File: config.mk
export PLATFORM = asap7
export DESIGN_NAME = snax_tcdm_responder
export DESIGN_NICKNAME = d
export VERILOG_FILES = /design/src/rtl/snax_tcdm_pkg.sv /design/src/rtl/snax_rsp_fifo.sv /design/src/rtl/snax_tcdm_responder.sv
export SDC_FILE = /design/constraint.sdc
export NUM_CORES = 1
export LEC_CHECK = 0
export BUFFER_PORTS_ARGS = -buffer_cell BUFx2_ASAP7_75t_R
export CORE_MARGIN = 2
export CORE_UTILIZATION = 51
export CORNER = BC
export CTS_CLUSTER_DIAMETER = 25
export DETAILED_ROUTE_END_ITERATION = 8
export PLACE_DENSITY = 0.82
export SETUP_SLACK_MARGIN = 30.0
export SYNTH_ARGS = -nofsm -noshare
export SYNTH_HDL_FRONTEND = slang
export SYNTH_SLANG_ARGS = --single-unit
File: constraint.sdc
# times in ps, capacitances in fF
create_clock -name clk_i -period 490 [get_ports clk_i]
set_input_delay 73.5 -clock clk_i [delete_from_list [all_inputs] [get_ports clk_i]]
set_output_delay 73.5 -clock clk_i [all_outputs]
set_load 2 [all_outputs]
File: src/rtl/snax_tcdm_pkg.sv
// rtl/snax_tcdm_pkg.sv - shared TCDM request/response types and widths
package snax_tcdm_pkg;

    localparam int unsigned DataWidth = 32;
    localparam int unsigned AddrWidth = 32;
    localparam int unsigned StrbWidth = DataWidth / 8;

    typedef struct packed {
        logic [AddrWidth-1:0] addr;
        logic                 write;
        logic [DataWidth-1:0] data;
        logic [StrbWidth-1:0] strb;
    } tcdm_q_t;

    typedef struct packed {
        logic [DataWidth-1:0] data;
    } tcdm_p_t;

endpackage

File: src/rtl/snax_rsp_fifo.sv
// rtl/snax_rsp_fifo.sv - response buffer, head visible on data_o whenever non-empty
module snax_rsp_fifo #(
    parameter int unsigned Depth     = 2,
    parameter int unsigned DataWidth = 32
) (
    input  logic                         clk_i,
    input  logic                         rst_ni,
    input  logic                         push_i,
    input  logic [DataWidth-1:0]         data_i,
    input  logic                         pop_i,
    output logic [DataWidth-1:0]         data_o,
    output logic                         full_o,
    output logic                         empty_o,
    output logic [$clog2(Depth+1)-1:0]   count_o
);
    import snax_tcdm_pkg::*;

    localparam int unsigned CntW = $clog2(Depth + 1);
    localparam int unsigned PtrW = (Depth > 1) ? $clog2(Depth) : 1;

    logic [DataWidth-1:0] mem_q [Depth];
    logic [DataWidth-1:0] mem_d [Depth];
    logic [PtrW-1:0]      wptr_q, wptr_d;
    logic [PtrW-1:0]      rptr_q, rptr_d;
    logic [CntW-1:0]      count_q, count_d;
    logic                 do_push, do_pop;

    // Depth need not be a power of two, so pointers wrap explicitly.
    function automatic logic [PtrW-1:0] ptr_inc(input logic [PtrW-1:0] p);
        return (p == PtrW'(Depth - 1)) ? '0 : p + PtrW'(1);
    endfunction

    always_comb begin
        do_push = push_i && (!full_o || pop_i);
        do_pop  = pop_i && !empty_o;
        mem_d   = mem_q;
        wptr_d  = wptr_q;
        rptr_d  = rptr_q;
        count_d = count_q;
        if (do_push) begin
            mem_d[wptr_q] = data_i;
            wptr_d        = ptr_inc(wptr_q);
        end
        if (do_pop) begin
            rptr_d = ptr_inc(rptr_q);
        end
        if (do_push && !do_pop) begin
            count_d = count_q + CntW'(1);
        end else if (!do_push && do_pop) begin
            count_d = count_q - CntW'(1);
        end
    end

    always_ff @(posedge clk_i or negedge rst_ni) begin
        if (!rst_ni) begin
            for (int i = 0; i < int'(Depth); i++) begin
                mem_q[i] <= '0;
            end
            wptr_q  <= '0;
            rptr_q  <= '0;
            count_q <= '0;
        end else begin
            mem_q   <= mem_d;
            wptr_q  <= wptr_d;
            rptr_q  <= rptr_d;
            count_q <= count_d;
        end
    end

    assign data_o  = mem_q[rptr_q];
    assign empty_o = (count_q == '0);
    assign full_o  = (count_q == CntW'(Depth));
    assign count_o = count_q;

    count_bound_a: assert property (@(posedge clk_i) disable iff (!rst_ni) count_q <= CntW'(Depth));

endmodule

File: src/rtl/snax_tcdm_responder.sv
// rtl/snax_tcdm_responder.sv - TCDM port terminated on a 1-cycle-latency SRAM bank
module snax_tcdm_responder #(
    parameter int unsigned DataWidth    = 32,
    parameter int unsigned AddrWidth    = 32,
    parameter int unsigned MemAddrWidth = 10,
    parameter int unsigned RspDepth     = 2
) (
    input  logic                      clk_i,
    input  logic                      rst_ni,
    input  logic                      tcdm_q_valid_i,
    output logic                      tcdm_q_ready_o,
    input  logic [AddrWidth-1:0]      tcdm_q_addr_i,
    input  logic                      tcdm_q_write_i,
    input  logic [DataWidth-1:0]      tcdm_q_data_i,
    input  logic [DataWidth/8-1:0]    tcdm_q_strb_i,
    output logic                      tcdm_p_valid_o,
    input  logic                      tcdm_p_ready_i,
    output logic [DataWidth-1:0]      tcdm_p_data_o,
    output logic                      mem_req_o,
    output logic                      mem_we_o,
    output logic [MemAddrWidth-1:0]   mem_addr_o,
    output logic [DataWidth-1:0]      mem_wdata_o,
    output logic [DataWidth/8-1:0]    mem_be_o,
    input  logic [DataWidth-1:0]      mem_rdata_i
);
    import snax_tcdm_pkg::*;

    localparam int unsigned CntW = $clog2(RspDepth + 1);

    logic                 inflight_q, inflight_d;
    logic                 inflight_we_q, inflight_we_d;
    logic                 accept;
    logic [CntW:0]        credits_used;
    logic [DataWidth-1:0] rsp_datum;
    logic                 fifo_push, fifo_pop, fifo_empty;
    logic                 fifo_full_unused;
    logic [DataWidth-1:0] fifo_data;
    logic [CntW-1:0]      fifo_count;
    logic                 addr_bits_unused;

    // Outstanding = buffered + the one whose SRAM data arrives next cycle.
    assign credits_used   = {1'b0, fifo_count} + {{CntW{1'b0}}, inflight_q};
    assign tcdm_q_ready_o = credits_used < (CntW+1)'(RspDepth);
    assign accept         = tcdm_q_valid_i && tcdm_q_ready_o;

    assign mem_req_o   = accept;
    assign mem_we_o    = tcdm_q_write_i;
    assign mem_addr_o  = tcdm_q_addr_i[MemAddrWidth+1:2];
    assign mem_wdata_o = tcdm_q_data_i;
    assign mem_be_o    = tcdm_q_write_i ? tcdm_q_strb_i : '1;

    assign addr_bits_unused = ^{tcdm_q_addr_i[AddrWidth-1:MemAddrWidth+2], tcdm_q_addr_i[1:0]};

    always_comb begin
        inflight_d    = accept;
        inflight_we_d = accept && tcdm_q_write_i;
    end

    always_ff @(posedge clk_i or negedge rst_ni) begin
        if (!rst_ni) begin
            inflight_q    <= 1'b0;
            inflight_we_q <= 1'b0;
        end else begin
            inflight_q    <= inflight_d;
            inflight_we_q <= inflight_we_d;
        end
    end

    assign rsp_datum = inflight_we_q ? '0 : mem_rdata_i;

    // SRAM data is only valid for one cycle: bypass when the buffer is empty,
    // otherwise it queues behind older responses.
    always_comb begin
        fifo_push     = 1'b0;
        fifo_pop      = 1'b0;
        tcdm_p_data_o = '0;
        if (fifo_empty) begin
            tcdm_p_data_o = inflight_q ? rsp_datum : '0;
            fifo_push     = inflight_q && !tcdm_p_ready_i;
        end else begin
            tcdm_p_data_o = fifo_data;
            fifo_pop      = tcdm_p_ready_i;
            fifo_push     = inflight_q;
        end
    end

    assign tcdm_p_valid_o = inflight_q || !fifo_empty;

    snax_rsp_fifo #(
        .Depth     (RspDepth),
        .DataWidth (DataWidth)
    ) i_rsp_fifo (
        .clk_i   (clk_i),
        .rst_ni  (rst_ni),
        .push_i  (fifo_push),
        .data_i  (rsp_datum),
        .pop_i   (fifo_pop),
        .data_o  (fifo_data),
        .full_o  (fifo_full_unused),
        .empty_o (fifo_empty),
        .count_o (fifo_count)
    );

endmodule

File: asap7_excerpts/config.mk
# From asap7/config.mk (excerpt)
# The design's config.mk overrides what is set with ?=.
export DONT_USE_CELLS          = *x1p*_ASAP7* *xp*_ASAP7*
export DONT_USE_CELLS          += SDF* ICG*
export IO_PLACER_H             ?= M4
export IO_PLACER_V             ?= M5
export MIN_ROUTING_LAYER       ?= M2
export MIN_CLK_ROUTING_LAYER   ?= M4
export MAX_ROUTING_LAYER       ?= M7
File: asap7_excerpts/tech.lef
# From asap7/lef/asap7_tech_1x_201209.lef (excerpt)
LAYER M1
  TYPE ROUTING ;
  DIRECTION VERTICAL ;
  PITCH 0.036 ;
  WIDTH 0.018 ;
END M1
LAYER M2
  TYPE ROUTING ;
  DIRECTION HORIZONTAL ;
  WIDTH 0.018 ;
  PITCH 0.045 0.036 ;
END M2
LAYER M3
  TYPE ROUTING ;
  DIRECTION VERTICAL ;
  PITCH 0.036 ;
  WIDTH 0.018 ;
END M3
LAYER M4
  TYPE ROUTING ;
  DIRECTION HORIZONTAL ;
  PITCH 0.048 ;
  WIDTH 0.024 ;
END M4
LAYER M5
  TYPE ROUTING ;
  DIRECTION VERTICAL ;
  PITCH 0.048 ;
  WIDTH 0.024 ;
END M5
LAYER M6
  TYPE ROUTING ;
  DIRECTION HORIZONTAL ;
  PITCH 0.064 ;
  WIDTH 0.032 ;
END M6
LAYER M7
  TYPE ROUTING ;
  DIRECTION VERTICAL ;
  PITCH 0.064 ;
  WIDTH 0.032 ;
  TYPE ROUTING ;
  DIRECTION VERTICAL ;
END M7
# From asap7/lef/asap7sc7p5t_28_R_1x_220121a.lef (excerpt)
SITE asap7sc7p5t
  CLASS CORE ;
  SIZE 0.054 BY 0.270 ;
END asap7sc7p5t
File: asap7_excerpts/setRC.tcl
# From asap7/setRC.tcl (excerpt)
# Resistance in kohm and capacitance in fF, per um of wire. Final timing uses extracted values instead.
set_layer_rc -layer M2 -resistance 4.62311E-02 -capacitance 1.84542E-01
set_layer_rc -layer M3 -resistance 3.63251E-02 -capacitance 1.53955E-01
set_layer_rc -layer M4 -resistance 2.03083E-02 -capacitance 1.89434E-01
set_layer_rc -layer M5 -resistance 1.93005E-02 -capacitance 1.71593E-01
set_layer_rc -layer M6 -resistance 1.18619E-02 -capacitance 1.76146E-01
set_layer_rc -layer M7 -resistance 1.25311E-02 -capacitance 1.47030E-01
set_wire_rc -signal -resistance 3.23151E-02 -capacitance 1.73323E-01
set_wire_rc -clock -resistance 5.13971E-02 -capacitance 1.44549E-01
File: asap7_excerpts/cells.lib
/* Parts of the Liberty data used for synthesis and timing (excerpt, values as in the source).
   Cells: for some kinds of gate, the type with the most total area after synthesis of the first
   run. Some cells of the worst setup path after synthesis of the first run are included. Delay
   tables are given for some arcs of that path. Where several tables fit an arc's edges, the slowest
   sets its delay; tables that set no delay on this path are left out. Further tables are examples,
   with their first few index points only. Units and nominal conditions, the same in each file, are
   given once. Everything else is left out. */
/* asap7/lib/NLDM/asap7sc7p5t_AO_RVT_FF_nldm_211120.lib.gz */
library (asap7sc7p5t_AO_RVT_FF_nldm_211120) {
  delay_model : table_lookup;
  capacitive_load_unit (1,ff);
  leakage_power_unit : "1pW";
  time_unit : "1ps";
  voltage_unit : "1V";
  input_threshold_pct_fall : 50;
  input_threshold_pct_rise : 50;
  nom_temperature : 0;
  nom_voltage : 0.77;
  output_threshold_pct_fall : 50;
  output_threshold_pct_rise : 50;
  slew_lower_threshold_pct_fall : 10;
  slew_lower_threshold_pct_rise : 10;
  slew_upper_threshold_pct_fall : 90;
  slew_upper_threshold_pct_rise : 90;
  operating_conditions (PVT_0P77V_0C) {
    process : 1;
    temperature : 0;
    voltage : 0.77;
  }
  lu_table_template (delay_template_7x7_x1) {
    variable_1 : input_net_transition;
    variable_2 : total_output_net_capacitance;
  }
  cell (AO21x1_ASAP7_75t_R) {
    area : 0.08748;
    pin (Y) {
      direction : output;
      function : "(A1 * A2) + (B)";
      max_capacitance : 46.08;
      timing () {
        related_pin : "B";
        timing_sense : positive_unate;
        timing_type : combinational;
        when : "(!A1 * A2)";
        cell_fall (delay_template_7x7_x1) {
          index_1 ("5, 10, 20, 40, 80, 160, 320");
          index_2 ("0.72, 1.44, 2.88, 5.76, 11.52, 23.04, 46.08");
          values ( \
            "14.9859, 17.1689, 20.9613, 27.8794, 41.2786, 67.9014, 121.083", \
            "16.1007, 18.2854, 22.0666, 28.9953, 42.4014, 69.0261, 122.209", \
            "18.1893, 20.3957, 24.1997, 31.1317, 44.5267, 71.1549, 124.335", \
            "21.4145, 23.7052, 27.5874, 34.5734, 48.0512, 74.688, 127.859", \
            "26.231, 28.6314, 32.6428, 39.769, 53.2913, 80.0352, 133.199", \
            "33.7709, 36.3984, 40.5847, 47.8101, 61.3779, 88.0961, 141.433", \
            "45.2899, 48.1824, 52.787, 60.49, 74.245, 101.124, 154.347" \
          );
        }
      }
    }
    pin (A1) {
      direction : input;
      capacitance : 0.620008;
    }
    pin (A2) {
      direction : input;
      capacitance : 0.634173;
    }
    pin (B) {
      direction : input;
      capacitance : 0.634463;
    }
  }
  cell (AO21x2_ASAP7_75t_R) {
    area : 0.10206;
    leakage_power () {
      value : 117.924;
    }
    pin (Y) {
      direction : output;
      function : "(A1 * A2) + (B)";
      max_capacitance : 92.16;
    }
    pin (A1) {
      direction : input;
      capacitance : 0.619635;
    }
    pin (A2) {
      direction : input;
      capacitance : 0.635558;
    }
    pin (B) {
      direction : input;
      capacitance : 0.635811;
    }
  }
}
/* asap7/lib/NLDM/asap7sc7p5t_SIMPLE_RVT_FF_nldm_211120.lib.gz */
library (asap7sc7p5t_SIMPLE_RVT_FF_nldm_250407) {
  lu_table_template (delay_template_7x7) {
    variable_1 : input_net_transition;
    variable_2 : total_output_net_capacitance;
  }
  power_lut_template (power_template_7x7) {
    variable_1 : input_transition_time;
    variable_2 : total_output_net_capacitance;
  }
  cell (NAND2x1_ASAP7_75t_R) {
    area : 0.08748;
    pin (Y) {
      direction : output;
      function : "(!A) + (!B)";
      max_capacitance : 46.08;
      timing () {
        related_pin : "B";
        timing_sense : negative_unate;
        timing_type : combinational;
        cell_fall (delay_template_7x7) {
          index_1 ("5, 10, 20, 40, 80, 160, 320");
          index_2 ("0.72, 1.44, 2.88, 5.76, 11.52, 23.04, 46.08");
          values ( \
            "5.07962, 6.60964, 9.56679, 15.401, 26.994, 50.1675, 96.4414", \
            "6.2146, 8.04685, 11.0664, 16.9149, 28.5445, 51.6913, 98.0291", \
            "7.52647, 9.95867, 13.8238, 19.9753, 31.6101, 54.7895, 101.113", \
            "9.01385, 12.2779, 17.3905, 25.3686, 37.7962, 60.9974, 107.375", \
            "10.4924, 14.7092, 21.5665, 32.2384, 48.427, 73.4517, 119.847", \
            "11.2839, 16.9624, 26.0131, 40.2937, 61.8858, 94.5008, 144.766", \
            "10.0819, 17.6799, 29.8127, 48.5209, 77.6413, 121.129, 186.739" \
          );
        }
      }
    }
    pin (A) {
      direction : input;
      capacitance : 1.07898;
    }
    pin (B) {
      direction : input;
      capacitance : 1.08055;
    }
  }
  cell (NOR2x1_ASAP7_75t_R) {
    area : 0.08748;
    cell_leakage_power : 45.8729;
    leakage_power () {
      value : 45.8729;
    }
    pin (Y) {
      direction : output;
      function : "(!A * !B)";
      max_capacitance : 46.08;
      internal_power () {
        related_pin : "B";
        rise_power (power_template_7x7) {
          index_1 ("5, 10, 20");
          index_2 ("0.72, 1.44, 2.88");
          values ( \
            "0.582777, 0.596245, 0.607077", \
            "0.567803, 0.578972, 0.593691", \
            "0.565157, 0.570824, 0.580211" \
          );
        }
      }
    }
    pin (A) {
      direction : input;
      capacitance : 1.08944;
    }
    pin (B) {
      direction : input;
      capacitance : 1.10419;
    }
  }
}
/* asap7/lib/NLDM/asap7sc7p5t_SEQ_RVT_FF_nldm_220123.lib */
library (asap7sc7p5t_SEQ_RVT_FF_nldm_220123) {
  lu_table_template (delay_template_7x7) {
    variable_1 : input_net_transition;
    variable_2 : total_output_net_capacitance;
  }
  power_lut_template (passive_power_template_7x1) {
    variable_1 : input_transition_time;
  }
  cell (DFFASRHQNx1_ASAP7_75t_R) {
    area : 0.37908;
    leakage_power () {
      value : 190.671;
    }
    pin (QN) {
      direction : output;
      function : "IQN";
      max_capacitance : 46.08;
      timing () {
        related_pin : "CLK";
        timing_sense : non_unate;
        timing_type : rising_edge;
        cell_rise (delay_template_7x7) {
          index_1 ("5, 10, 20, 40, 80, 160, 320");
          index_2 ("0.72, 1.44, 2.88, 5.76, 11.52, 23.04, 46.08");
          values ( \
            "36.9439, 40.4758, 46.3054, 55.9834, 72.4464, 103.23, 163.707", \
            "38.459, 42.001, 47.8334, 57.5094, 74.0094, 104.727, 165.441", \
            "41.1668, 44.7092, 50.5411, 60.2201, 76.7139, 107.432, 168.159", \
            "45.1073, 48.6359, 54.4694, 64.1477, 80.6348, 111.372, 172.001", \
            "50.24, 53.786, 59.6159, 69.2883, 85.7843, 116.456, 177.253", \
            "56.9003, 60.432, 66.263, 75.9417, 92.3965, 123.158, 183.723", \
            "64.9872, 68.507, 74.3301, 83.9773, 100.474, 131.281, 191.669" \
          );
        }
      }
    }
    pin (CLK) {
      direction : input;
      capacitance : 0.503152;
      internal_power () {
        when : "(!D * !RESETN * !SETN * !QN)";
        rise_power (passive_power_template_7x1) {
          index_1 ("5, 10, 20");
          values ( \
            "0.3345, 0.32966, 0.324972" \
          );
        }
      }
    }
    pin (D) {
      direction : input;
      capacitance : 0.623429;
    }
    pin (RESETN) {
      direction : input;
      capacitance : 0.802909;
    }
    pin (SETN) {
      direction : input;
      capacitance : 1.16446;
    }
    ff (IQN,IQNN) {
      clear : "!SETN";
      clocked_on : "CLK";
      next_state : "!D";
      preset : "!RESETN";
    }
  }
}
; ---- Use of the excerpt's cells after synthesis of the first run
[synth_cell_usage]
columns = cell_type, count, area_um2
row1 = DFFASRHQNx1, 70, 26.536
row2 = NOR2x1, 68, 5.949
row3 = AO21x2, 56, 5.715
row4 = AO21x1, 45, 3.937
row5 = NAND2x1, 37, 3.237
row6 = types not in the excerpt (17), 195, 17.496
row7 = all cells, 471, 62.869

; ---- Worst setup path after synthesis of the first run, arc by arc
; Ideal clock, no wire load.
[synth_launch]
path_kind = reg-to-output
launch_clock_arrival_ps = 0.0
[synth_arcs]
columns = cell_type, pins, edge_in_out, input_transition_ps, load_cap_fF, cell_delay_ps
row1 = DFFASRHQNx1, CLK to QN, rise to rise, 0.0, 1.15, 37.6
row2 = BUFx2, A to Y, rise to rise, 16.5, 8.28, 25.9
row3 = BUFx2, A to Y, rise to rise, 27.4, 10.79, 31.7
row4 = NAND2x1, B to Y, rise to fall, 34.9, 0.44, 7.4
row5 = OA211x2, C to Y, fall to fall, 10.2, 0.63, 27.1
row6 = AO21x1, B to Y, fall to fall, 9.2, 2.00, 19.6
[synth_capture]
t_arrival_ps = 149.3
required_ps = 416.5
path_slack_ps = 267.2

==> results of run 1 <==
[placed cells by master (no fill, tap or decap), types with 3 or more instances in the layout]
| cell | instances |
|---|---|
| BUFx3 | 7 |
| INVx1 | 39 |
| AO21x1 | 45 |
| BUFx2 | 81 |
| TIEHIx1 | 70 |
| OA211x2 | 32 |
| NOR2x1 | 68 |
| AND2x2 | 34 |
| AO21x2 | 56 |
| BUFx8 | 4 |
| NAND2x1 | 37 |
| DFFASRHQNx1 | 70 |
| XNOR2x2 | 3 |
| BUFx4 | 9 |
[report_power, final]
part	leakage [uW]	internal (uW)	total, uW	switching [uW]
Combinational	0.0250	367	690	323
Sequential	0.00781	331	416	85.1
Clock	0.00145	85.0	161	75.6
Total	0.0343	783	1270	483
[layer usage]
metal  routed length (um)  share of wire  track usage
M2                    437           0.35        0.137
M3                    545           0.44        0.113
M4                    178           0.14       0.0400
M5                     81          0.065       0.0305
M6                      1        0.00080      0.00159
M7                      0              0            0
[sequential cells by signal (all words and copies together) (netlist names)]
signal	count
i_rsp_fifo.count_o	2
i_rsp_fifo.mem_q	64
i_rsp_fifo.wptr_q	1
inflight_q	1
inflight_we_q	1
i_rsp_fifo.rptr_q	1
[cell families after synthesis]
| family | after synthesis | synth area share |
|---|---|---|
| other | 1 | 0.000696 |
| AND/OR/NAND/NOR | 144 | 0.201 |
| AO/OA/AOI/OAI | 136 | 0.220 |
| buffers and inverters | 116 | 0.146 |
| XOR/XNOR | 4 | 0.0104 |
| flip-flops | 70 | 0.422 |
[worst register-to-register path, stage delays in order, from the launching register on]
cell and delay [ps]:
DFFASRHQNx1 68, NAND2x1 92, AND2x2 33, XNOR2x2 21
[how the worst max path moves through the flow]
stage                     slack [ps]                  start           endpoint  cells past startpoint
after CTS                        114  i_rsp_fifo.count_o[0]  tcdm_p_data_o[15]                      5
after global routing              99  i_rsp_fifo.count_o[0]  tcdm_p_data_o[18]                      5
after floorplan                  267      i_rsp_fifo.rptr_q   tcdm_p_data_o[0]                      5
after detailed placement         166  i_rsp_fifo.count_o[0]  tcdm_p_data_o[15]                      5
final                            112  i_rsp_fifo.count_o[0]  tcdm_p_data_o[15]                      5
after global placement           164  i_rsp_fifo.count_o[0]  tcdm_p_data_o[27]                      5
[metrics by stage]
step,area (um2),hold slack (ps),utilization
after floorplan,65.9,51.0,-
after global placement,67.2,52.7,0.565
after detailed placement,67.2,53.7,0.565
after CTS,69.1,35.4,0.581
after global routing,69.1,34.4,0.581
final,69.1,36.8,0.581
[layout make-up]
class	count	area, um2	area share
repair buffers	87	6.44	0.0933
clock inverters	2	0.160	0.00232
multi-input cells	284	27.1	0.393
clock buffers	14	1.69	0.0245
well taps	80	2.33	0.0338
inverters	39	1.71	0.0247
flip-flops and latches	70	26.5	0.384
tie cells	70	3.06	0.0443
==> metrics, run 1 <==
count leader, synth=DFFASRHQNx1; Worst EP arrival=304 ps; slew margin rel.=0.184; CTS resizes=0; aggregate global-route resource usage=0.0647; R2R Path Start=i_rsp_fifo.count_o[0]; # diodes=0; top cell type's share of synthesized area=0.422; Synth area leaders=DFFASRHQNx1 42%, NOR2x1 9.5%, AO21x2 9.1%; hold_sp=tcdm_q_valid_i; synthesized area per cell=0.133 um2; Clock Skews=2.03 ps; CORE AREA=119 um2; TritonCTS clock tree=built; Starting DRT DRC Count=78; initial core utilization=0.528; drt total wl=1.24 mm; DRT antenna net count=0; die height=15.1 um; chip width=15.1 um; setup slack at placement=166 ps; fin crit period=378 ps; hpwl dp=851 um; min setup slack post-route=112 ps; max cap viols=0; I/O pin cnt=187; worst-margin pin slew=261 ps; Commonest cells post-synth=70 x DFFASRHQNx1, 68 x NOR2x1, 59 x BUFx2; Setup Buffers After CTS=0; top_reg_cell synth=DFFASRHQNx1; vias post-DR=4,206; Buf/Inv on CP=2; DRC errors left=0; final net count=666; status=finished clean; FMAX=2.65 GHz; RR Endpoint=i_rsp_fifo.rptr_q; PD cells=18,300 nW/um2; worst-skew pair later-pin latency=46 ps; Max clock buf depth=2; R2R setup slack=262 ps; largest net degree at the start of global routing=71; routed vias/inst=6.51; final setup vio count=0; row cnt=40; hold depth=2; final global-route overflow total=0; TritonRoute pass-1 iters=4; CTS clk-pin slew, worst paths=16 ps; CP Max Fanout=35; CTS Sinks=70; H-tree lvl count=3; TritonCTS Buffers=9; Fin Setup TNS=0 ps; fraction of registers with async set/reset=1.00; final slew viol count=0; synth warn=1; Final Hold Fails=0; RSZ-0062 raised after global routing=false; R2R cell count=3; Hold Crit Class=in2reg; CP startpoint kind=register; fin cells=646; first-pass GRT wire length=1.96 mm; static leakage=0.0343 uW; crit-path cells=NAND2x1 > NOR2x1 > BUFx3 > AO21x1 > BUFx2; Syn Inst Count=471; die area=228 um2; required time of the worst setup path=417 ps; Mapped Area=62.9 um2; vias in the first global route=3,925; VDD IR max=7.16 mV; Max stage delay on crit path=91 ps; share of the clock period used by the worst path=0.771; largest area contributor in the netlist=DFFASRHQNx1; register area share after synthesis=0.422; share of cells above drive strength 1=0.408; hold bufs inserted after CTS=0; Buffers on Ports=80; endpoint class of the critical path=output port; Worst Hold End=inflight_we_q; slowest cell on the critical path=NAND2x1; Overall Power=1270 uW; CP top delay family=simple AND/OR/NAND/NOR gates; FF+latch count, synth=70; global placer's final weighted congestion=0.537; Layout Area Growth over Synthesis=9.86%; number of distinct library cells after synthesis=22; Fill cells=630; crit path kind=reg2out; Root Driver=BUFx4; post-DR wirelength/cell=1.93 um; DP Cell Count=630
Power figures use the tool's default switching activity.
==> run 2, diff against run 1 <==
CORE_UTILIZATION = 46   (was 51)
PLACE_DENSITY = 0.79   (was 0.82)
clock period = 325 ps   (was 490 ps; I/O delays follow)
==> run 2 against run 1 <==
  * Routed wire length shrank 0.72%
  * Sequential cell count unchanged
  * Clock-buffer cell count is 1 lower
  * Via count is 1.3% higher
  * Final cell count grew 1.9%
  * Register-to-register slack worse by 140 ps
  * Core utilization down 5.0 points
  * Die area up 7.9%
  * Largest power group unchanged
  * First-iteration DRC count grew 7.7%
  * Global-route usage decreased by 0.32 points
  * Clock skew increased by 0.26 ps
  * Combinational power up 54%
  * Critical path type unchanged
==> metrics, run 2 (synthesis gave the netlist of run 1 again) <==
largest net degree at the start of global routing=50 (-30%); die area=246 um2 (+7.9%); TritonCTS clock tree=built; global placer's final weighted congestion=0.551 (+2.7%); endpoint class of the critical path=output port; TritonRoute pass-1 iters=3 (-1); worst-margin pin slew=132 ps (-129 ps); Worst EP arrival=235 ps (-69 ps); required time of the worst setup path=276 ps (-140 ps); slew margin rel.=0.588 (+0.404); area post-placement=67.9 um2 (+0.95%); max cap viols=0 (unchanged); R2R cell count=6 (+3); RSZ-0062 raised after global routing=false; Root Driver=BUFx4; final instance area=69.9 um2 (+1.2%); fin util=0.531 (-0.0495); Max clock buf depth=2 (unchanged); CP startpoint kind=register; first-pass GRT wire length=2.00 mm (+1.9%); vias in the first global route=4,046 (+3.1%); DRT antenna net count=0 (unchanged); DRC errors left=0 (unchanged); register area=26.5 um2 (unchanged); slowest cell on the critical path=BUFx3; final slew viol count=0 (unchanged); FMAX=3.53 GHz; Reg with most FFs=i_rsp_fifo.mem_q; Layout Area Growth over Synthesis=11.2%; RR Endpoint=i_rsp_fifo.mem_q[14]; R2R Path Start=i_rsp_fifo.count_o[1]; M4 wire length=180 um (+1.1%); VDD IR max=6.12 mV (-15%); chip width=15.7 um (+3.9%); vias post-DR=4,262 (+1.3%); most frequent cells in the layout=81 x BUFx2, 70 x DFFASRHQNx1, 70 x TIEHIx1; R2R setup slack=118 ps (-144 ps); Final Hold Fails=0 (unchanged); share of cells above drive strength 1=0.416 (+0.00825); CTS Sinks=70 (unchanged); Fin Setup TNS=0 ps (unchanged); crit path launch=i_rsp_fifo.rptr_q; Starting DRT DRC Count=84 (+7.7%); Largest register FFs=64 (unchanged); CTS clk-pin slew, worst paths=16 ps (about the same); M2 wire length=420 um (-3.9%); hpwl dp=853 um (+0.27%); post-DR wirelength/cell=1.88 um (-2.5%); CORE AREA=132 um2 (+11%); final global-route overflow total=0 (unchanged); aggregate global-route resource usage=0.0616 (-0.00316); fin crit period=284 ps; worst-skew pair later-pin latency=46 ps (about the same); initial core utilization=0.478 (-0.0509); share of the clock period used by the worst path=0.873; Max stage delay on crit path=45 ps (-45 ps); crit path kind=reg2out; Fill cells=696 (+10%); row cnt=42 (+5.0%); Multi-input gate area=27.1 um2 (unchanged); H-tree lvl count=3 (unchanged); end of the critical path=tcdm_p_data_o[11]; drt total wl=1.24 mm (-0.72%); die height=15.7 um (+3.9%); static leakage=0.0351 uW (+2.4%); crit-path cells=BUFx3 > NAND2x1 > OA211x2 > AO21x1 > BUFx2; M3 Routed Length=574 um (+5.3%); # diodes=0 (unchanged); final net count=675 (+1.4%); worst hold slack=13.2 ps (-23.5 ps); CP top delay family=buffers and inverters; commonest non-fill, non-tap cell in the layout=BUFx2; I/O pin cnt=187 (unchanged); routed vias/inst=6.48 (-0.52%); PD cells=27,400 nW/um2 (+50%); final setup vio count=0 (unchanged); Clock Skews=2.29 ps (+0.262 ps); TritonCTS Buffers=9 (unchanged); Hold Crit Class=in2reg; Buffers on Ports=80 (unchanged); CP Max Fanout=49 (+40%); Buf/Inv on CP=2 (unchanged); hold_sp=tcdm_q_valid_i; Worst path depth=5 (unchanged); status=finished clean
==> run 2: cell count changes in the layout (fill, tap and decap cells not counted), sizes merged <==
cell / delta
BUF: +8
==> run 2: through the flow <==
stage,power [uW],setup WS [ps],instances
after floorplan,1560,127,540
after detailed placement,1680,82.3,640
after global routing,2000,32.5,658
after CTS,1930,39.4,656
final,1920,41.4,658
after global placement,1670,82.8,640
==> run 2: how the worst min path moves through the flow <==
| stage | to | slack [ps] | cells past startpoint |
|---|---|---|---|
| after floorplan | i_rsp_fifo.count_o[0] | 32 | 0 |
| after global routing | inflight_we_q | 11 | 2 |
| final | inflight_we_q | 13 | 2 |
| after global placement | i_rsp_fifo.mem_q[0] | 53 | 2 |
| after CTS | inflight_we_q | 12 | 2 |
| after detailed placement | i_rsp_fifo.mem_q[29] | 53 | 2 |
==> run 2: worst register-to-register path: stages (launching register included) <==
cell         delay (ps)
DFFASRHQNx1          51
BUFx3                18
XNOR2x1              19
AOI211x1             21
BUFx3                35
NOR2x1               34
AO21x2               15
==> run 2: cell type report <==
type                    count  share of cell area
clock buffers              13              0.0234
clock inverters             2             0.00229
repair buffers             96               0.103
tie cells                  70              0.0438
inverters                  39              0.0244
multi-input cells         284               0.388
flip-flops and latches     70               0.380
well taps                  84              0.0350
==> run 2: routing by layer <==
| layer | vias to the layer above | track usage | share of wire |
|---|---|---|---|
| M7 | - | 0 | 0 |
| M6 | 0 | 0.00125 | 0.00081 |
| M5 | 10 | 0.0226 | 0.047 |
| M4 | 101 | 0.0363 | 0.15 |
| M3 | 274 | 0.117 | 0.46 |
| M2 | 2277 | 0.126 | 0.34 |
| M1 | 1600 | - | - |
==> run 2: repair_timing <==
action                                  in CTS  in global routing
setup buffers                                1                  2
pin swaps                                    0                  0
endpoints found under the setup margin       1                  2
resized for setup                            0                  0
cloned                                       0                  0
hold buffers                                 0                  0
==> run 2: report_power, final <==
group	leakage, uW	internal [uW]	switching, uW
combinational	0.0258	559	505
sequential	0.00781	498	115
clock	0.00145	128	112
==> run 3, diff against run 2 <==
CORE_UTILIZATION = 45   (was 46)
PLACE_DENSITY = 0.77   (was 0.79)
==> run 3 against run 2 <==
  * Combinational power about the same
  * Largest cell class unchanged
  * Sequential power about the same
  * Fmax increased by 1.4%
  * First-iteration DRC count is 13% higher
  * Register-to-register slack got worse by 10 ps
  * Non-clock buffer count shrank 3
  * Routed wire length rose by 4.7%
  * Clock power is 4% lower
  * Hold slack lost 1.9 ps
  * Clock skew increased by 0.67 ps
  * Design area decreased by 0.40%
==> metrics, run 3 (synthesis gave the netlist of run 1 again) <==
aggregate global-route resource usage=0.0631 (+0.00155); crit path kind=reg2out; # diodes=0 (unchanged); die height=15.8 um (+0.82%); CP startpoint kind=register; FMAX=3.58 GHz (+1.4%); share of the clock period used by the worst path=0.860 (-0.0125); TritonCTS clock tree=built; Worst EP arrival=231 ps (-4 ps); Fill cells=739 (+6.2%); hold_sp=tcdm_q_valid_i; worst-skew pair later-pin latency=47 ps (about the same); DRC errors left=0 (unchanged); Comb power frac=0.557 (+0.002); fin util=0.512 (-0.0192); Internal=1170 uW (-1.6%); Final Hold Fails=0 (unchanged); static leakage=0.0347 uW (-1.0%); commonest non-fill, non-tap cell in the layout=BUFx2; Reg with most FFs=i_rsp_fifo.mem_q; CTS resizes=0 (unchanged); clock power share=0.121 (-0.004); R2R Path Start=i_rsp_fifo.count_o[1]; Root Driver=BUFx4; fin crit period=280 ps (-4.05 ps); Largest register FFs=64 (unchanged); hold bufs inserted after CTS=0 (unchanged); register area=26.5 um2 (unchanged); final net count=672 (-0.44%); CORE AREA=136 um2 (+3.3%); max cap viols=0 (unchanged); first-pass GRT wire length=2.03 mm (+2.0%); Max stage delay on crit path=52 ps (+7 ps); hpwl dp=878 um (+2.8%); share of cells above drive strength 1=0.414 (-0.00204); global placer's final weighted congestion=0.551 (about the same); Layout Area Growth over Synthesis=10.8%; die area=250 um2 (+1.7%); R2R cell count=6 (unchanged); chip width=15.8 um (+0.82%); post-DR wirelength/cell=1.97 um (+4.7%); slowest cell on the critical path=DFFASRHQNx1; initial core utilization=0.462 (-0.0154); required time of the worst setup path=276 ps (about the same); hold depth=2 (unchanged); vias post-DR=4,254 (-0.19%); Worst Hold End=inflight_we_q; final global-route overflow total=0 (unchanged); Starting DRT DRC Count=95 (+13%); NetSw=736 uW (+0.44%); VDD IR max=6.69 mV (+9.4%); endpoint class of the critical path=output port; CTS clk-pin slew, worst paths=17 ps (about the same); Hold Crit Class=in2reg; final setup vio count=0 (unchanged); PD cells=27,300 nW/um2 (-0.41%); drt total wl=1.29 mm (+4.7%); Multi-input gate area=27.1 um2 (unchanged); status=finished clean; R2R setup slack=108 ps (-10 ps); Sw Share=0.387 (+0.00480); RR Endpoint=i_rsp_fifo.mem_q[44]; Clock Skews=2.96 ps (+0.675 ps); CP Max Fanout=23 (-53%); DRT antenna net count=0 (unchanged); RSZ-0062 raised after global routing=false; Max clock buf depth=2 (unchanged); most frequent cells in the layout=83 x BUFx2, 70 x DFFASRHQNx1, 70 x TIEHIx1; Fin Setup TNS=0 ps (unchanged); CTS Sinks=70 (unchanged); crit-path cells=NAND2x1 > NOR2x1 > BUFx3 > AO21x1 > BUFx2; Buffers on Ports=80 (unchanged); Seq pwr share=0.321 (about the same); vias in the first global route=4,020 (-0.64%); final slew viol count=0 (unchanged); largest net degree at the start of global routing=71 (+42%); routed vias/inst=6.47 (-0.19%); Setup Buffers After CTS=1 (unchanged); row cnt=43 (+2.4%); worst-margin pin slew=259 ps (+127 ps); TritonRoute pass-1 iters=3 (unchanged); I/O pin cnt=187 (unchanged); TritonCTS Buffers=9 (unchanged); slew margin rel.=0.190 (-0.397); H-tree lvl count=3 (unchanged)
-- run 3: changes by cell type in the layout (fill, tap and decap cells not counted) --
cell / previous run / this run
BUFx3: 16 / 13
BUFx2: 81 / 83
BUFx12: 2 / 1
INVx4: 1 / 0
INVx5: 0 / 1
-- run 3: area by class of cell --
class	instances	share of cell area
Multi-Input combinational cell	284	0.390
Sequential cell	70	0.381
Timing Repair Buffer	93	0.100
Tie cell	70	0.0440
Tap cell	86	0.0360
Inverter	39	0.0245
Clock buffer	14	0.0222
Clock inverter	2	0.00251
-- run 3: routing by layer --
metal / wire (um) / vias up / share of wire / global-route usage
M7: 0 / - / 0 / 0
M6: 0 / 0 / 0 / 0.000494
M5: 75 / 4 / 0.058 / 0.0251
M4: 177 / 131 / 0.14 / 0.0389
M3: 575 / 268 / 0.44 / 0.119
M2: 464 / 2256 / 0.36 / 0.129
M1: - / 1595 / - / -
-- run 3: power groups by stage --
stage               Combinational, uW  Sequential [uW]  Clock, uW
finish                           1060              611        231
global route                     1120              620        244
CTS                              1060              614        234
detailed placement               1050              628          0
global placement                 1040              624          0
floorplan                         952              604          0
-- run 3: how the worst max path moves through the flow --
| stage | start | end | slack, ps | cells after the start |
|---|---|---|---|---|
| floorplan | i_rsp_fifo.rptr_q | tcdm_p_data_o[0] | 127 | 5 |
| global placement | i_rsp_fifo.count_o[0] | tcdm_p_data_o[25] | 75 | 5 |
| detailed placement | i_rsp_fifo.count_o[0] | tcdm_p_data_o[22] | 74 | 5 |
| CTS | i_rsp_fifo.count_o[1] | tcdm_p_data_o[22] | 31 | 5 |
| global route | i_rsp_fifo.count_o[1] | tcdm_p_data_o[25] | 37 | 5 |
| finish | i_rsp_fifo.count_o[1] | tcdm_p_data_o[25] | 45 | 5 |
-- run 3: metrics by stage --
| stage | hold WS (ps) | area, um2 | setup WS, ps | total power, uW | instances |
|---|---|---|---|---|---|
| after floorplan | 31.8 | 65.9 | 127 | 1560 | 540 |
| after global placement | 52.8 | 67.7 | 74.8 | 1660 | 639 |
| after detailed placement | 53.1 | 67.7 | 74.5 | 1680 | 639 |
| after CTS | 10.0 | 69.5 | 31.0 | 1910 | 656 |
| after global routing | 7.79 | 69.6 | 37.2 | 1980 | 658 |
| final | 11.4 | 69.6 | 45.4 | 1900 | 658 |
-- run 3: critical path, delay by kind of cell, from the launching register on --
family / cells / cell delay [ps]
and+or+nand+nor: 2 / 43
AOI/OAI and AO/OA: 1 / 26
buffers and inverters: 2 / 49
DFF: 1 / 52
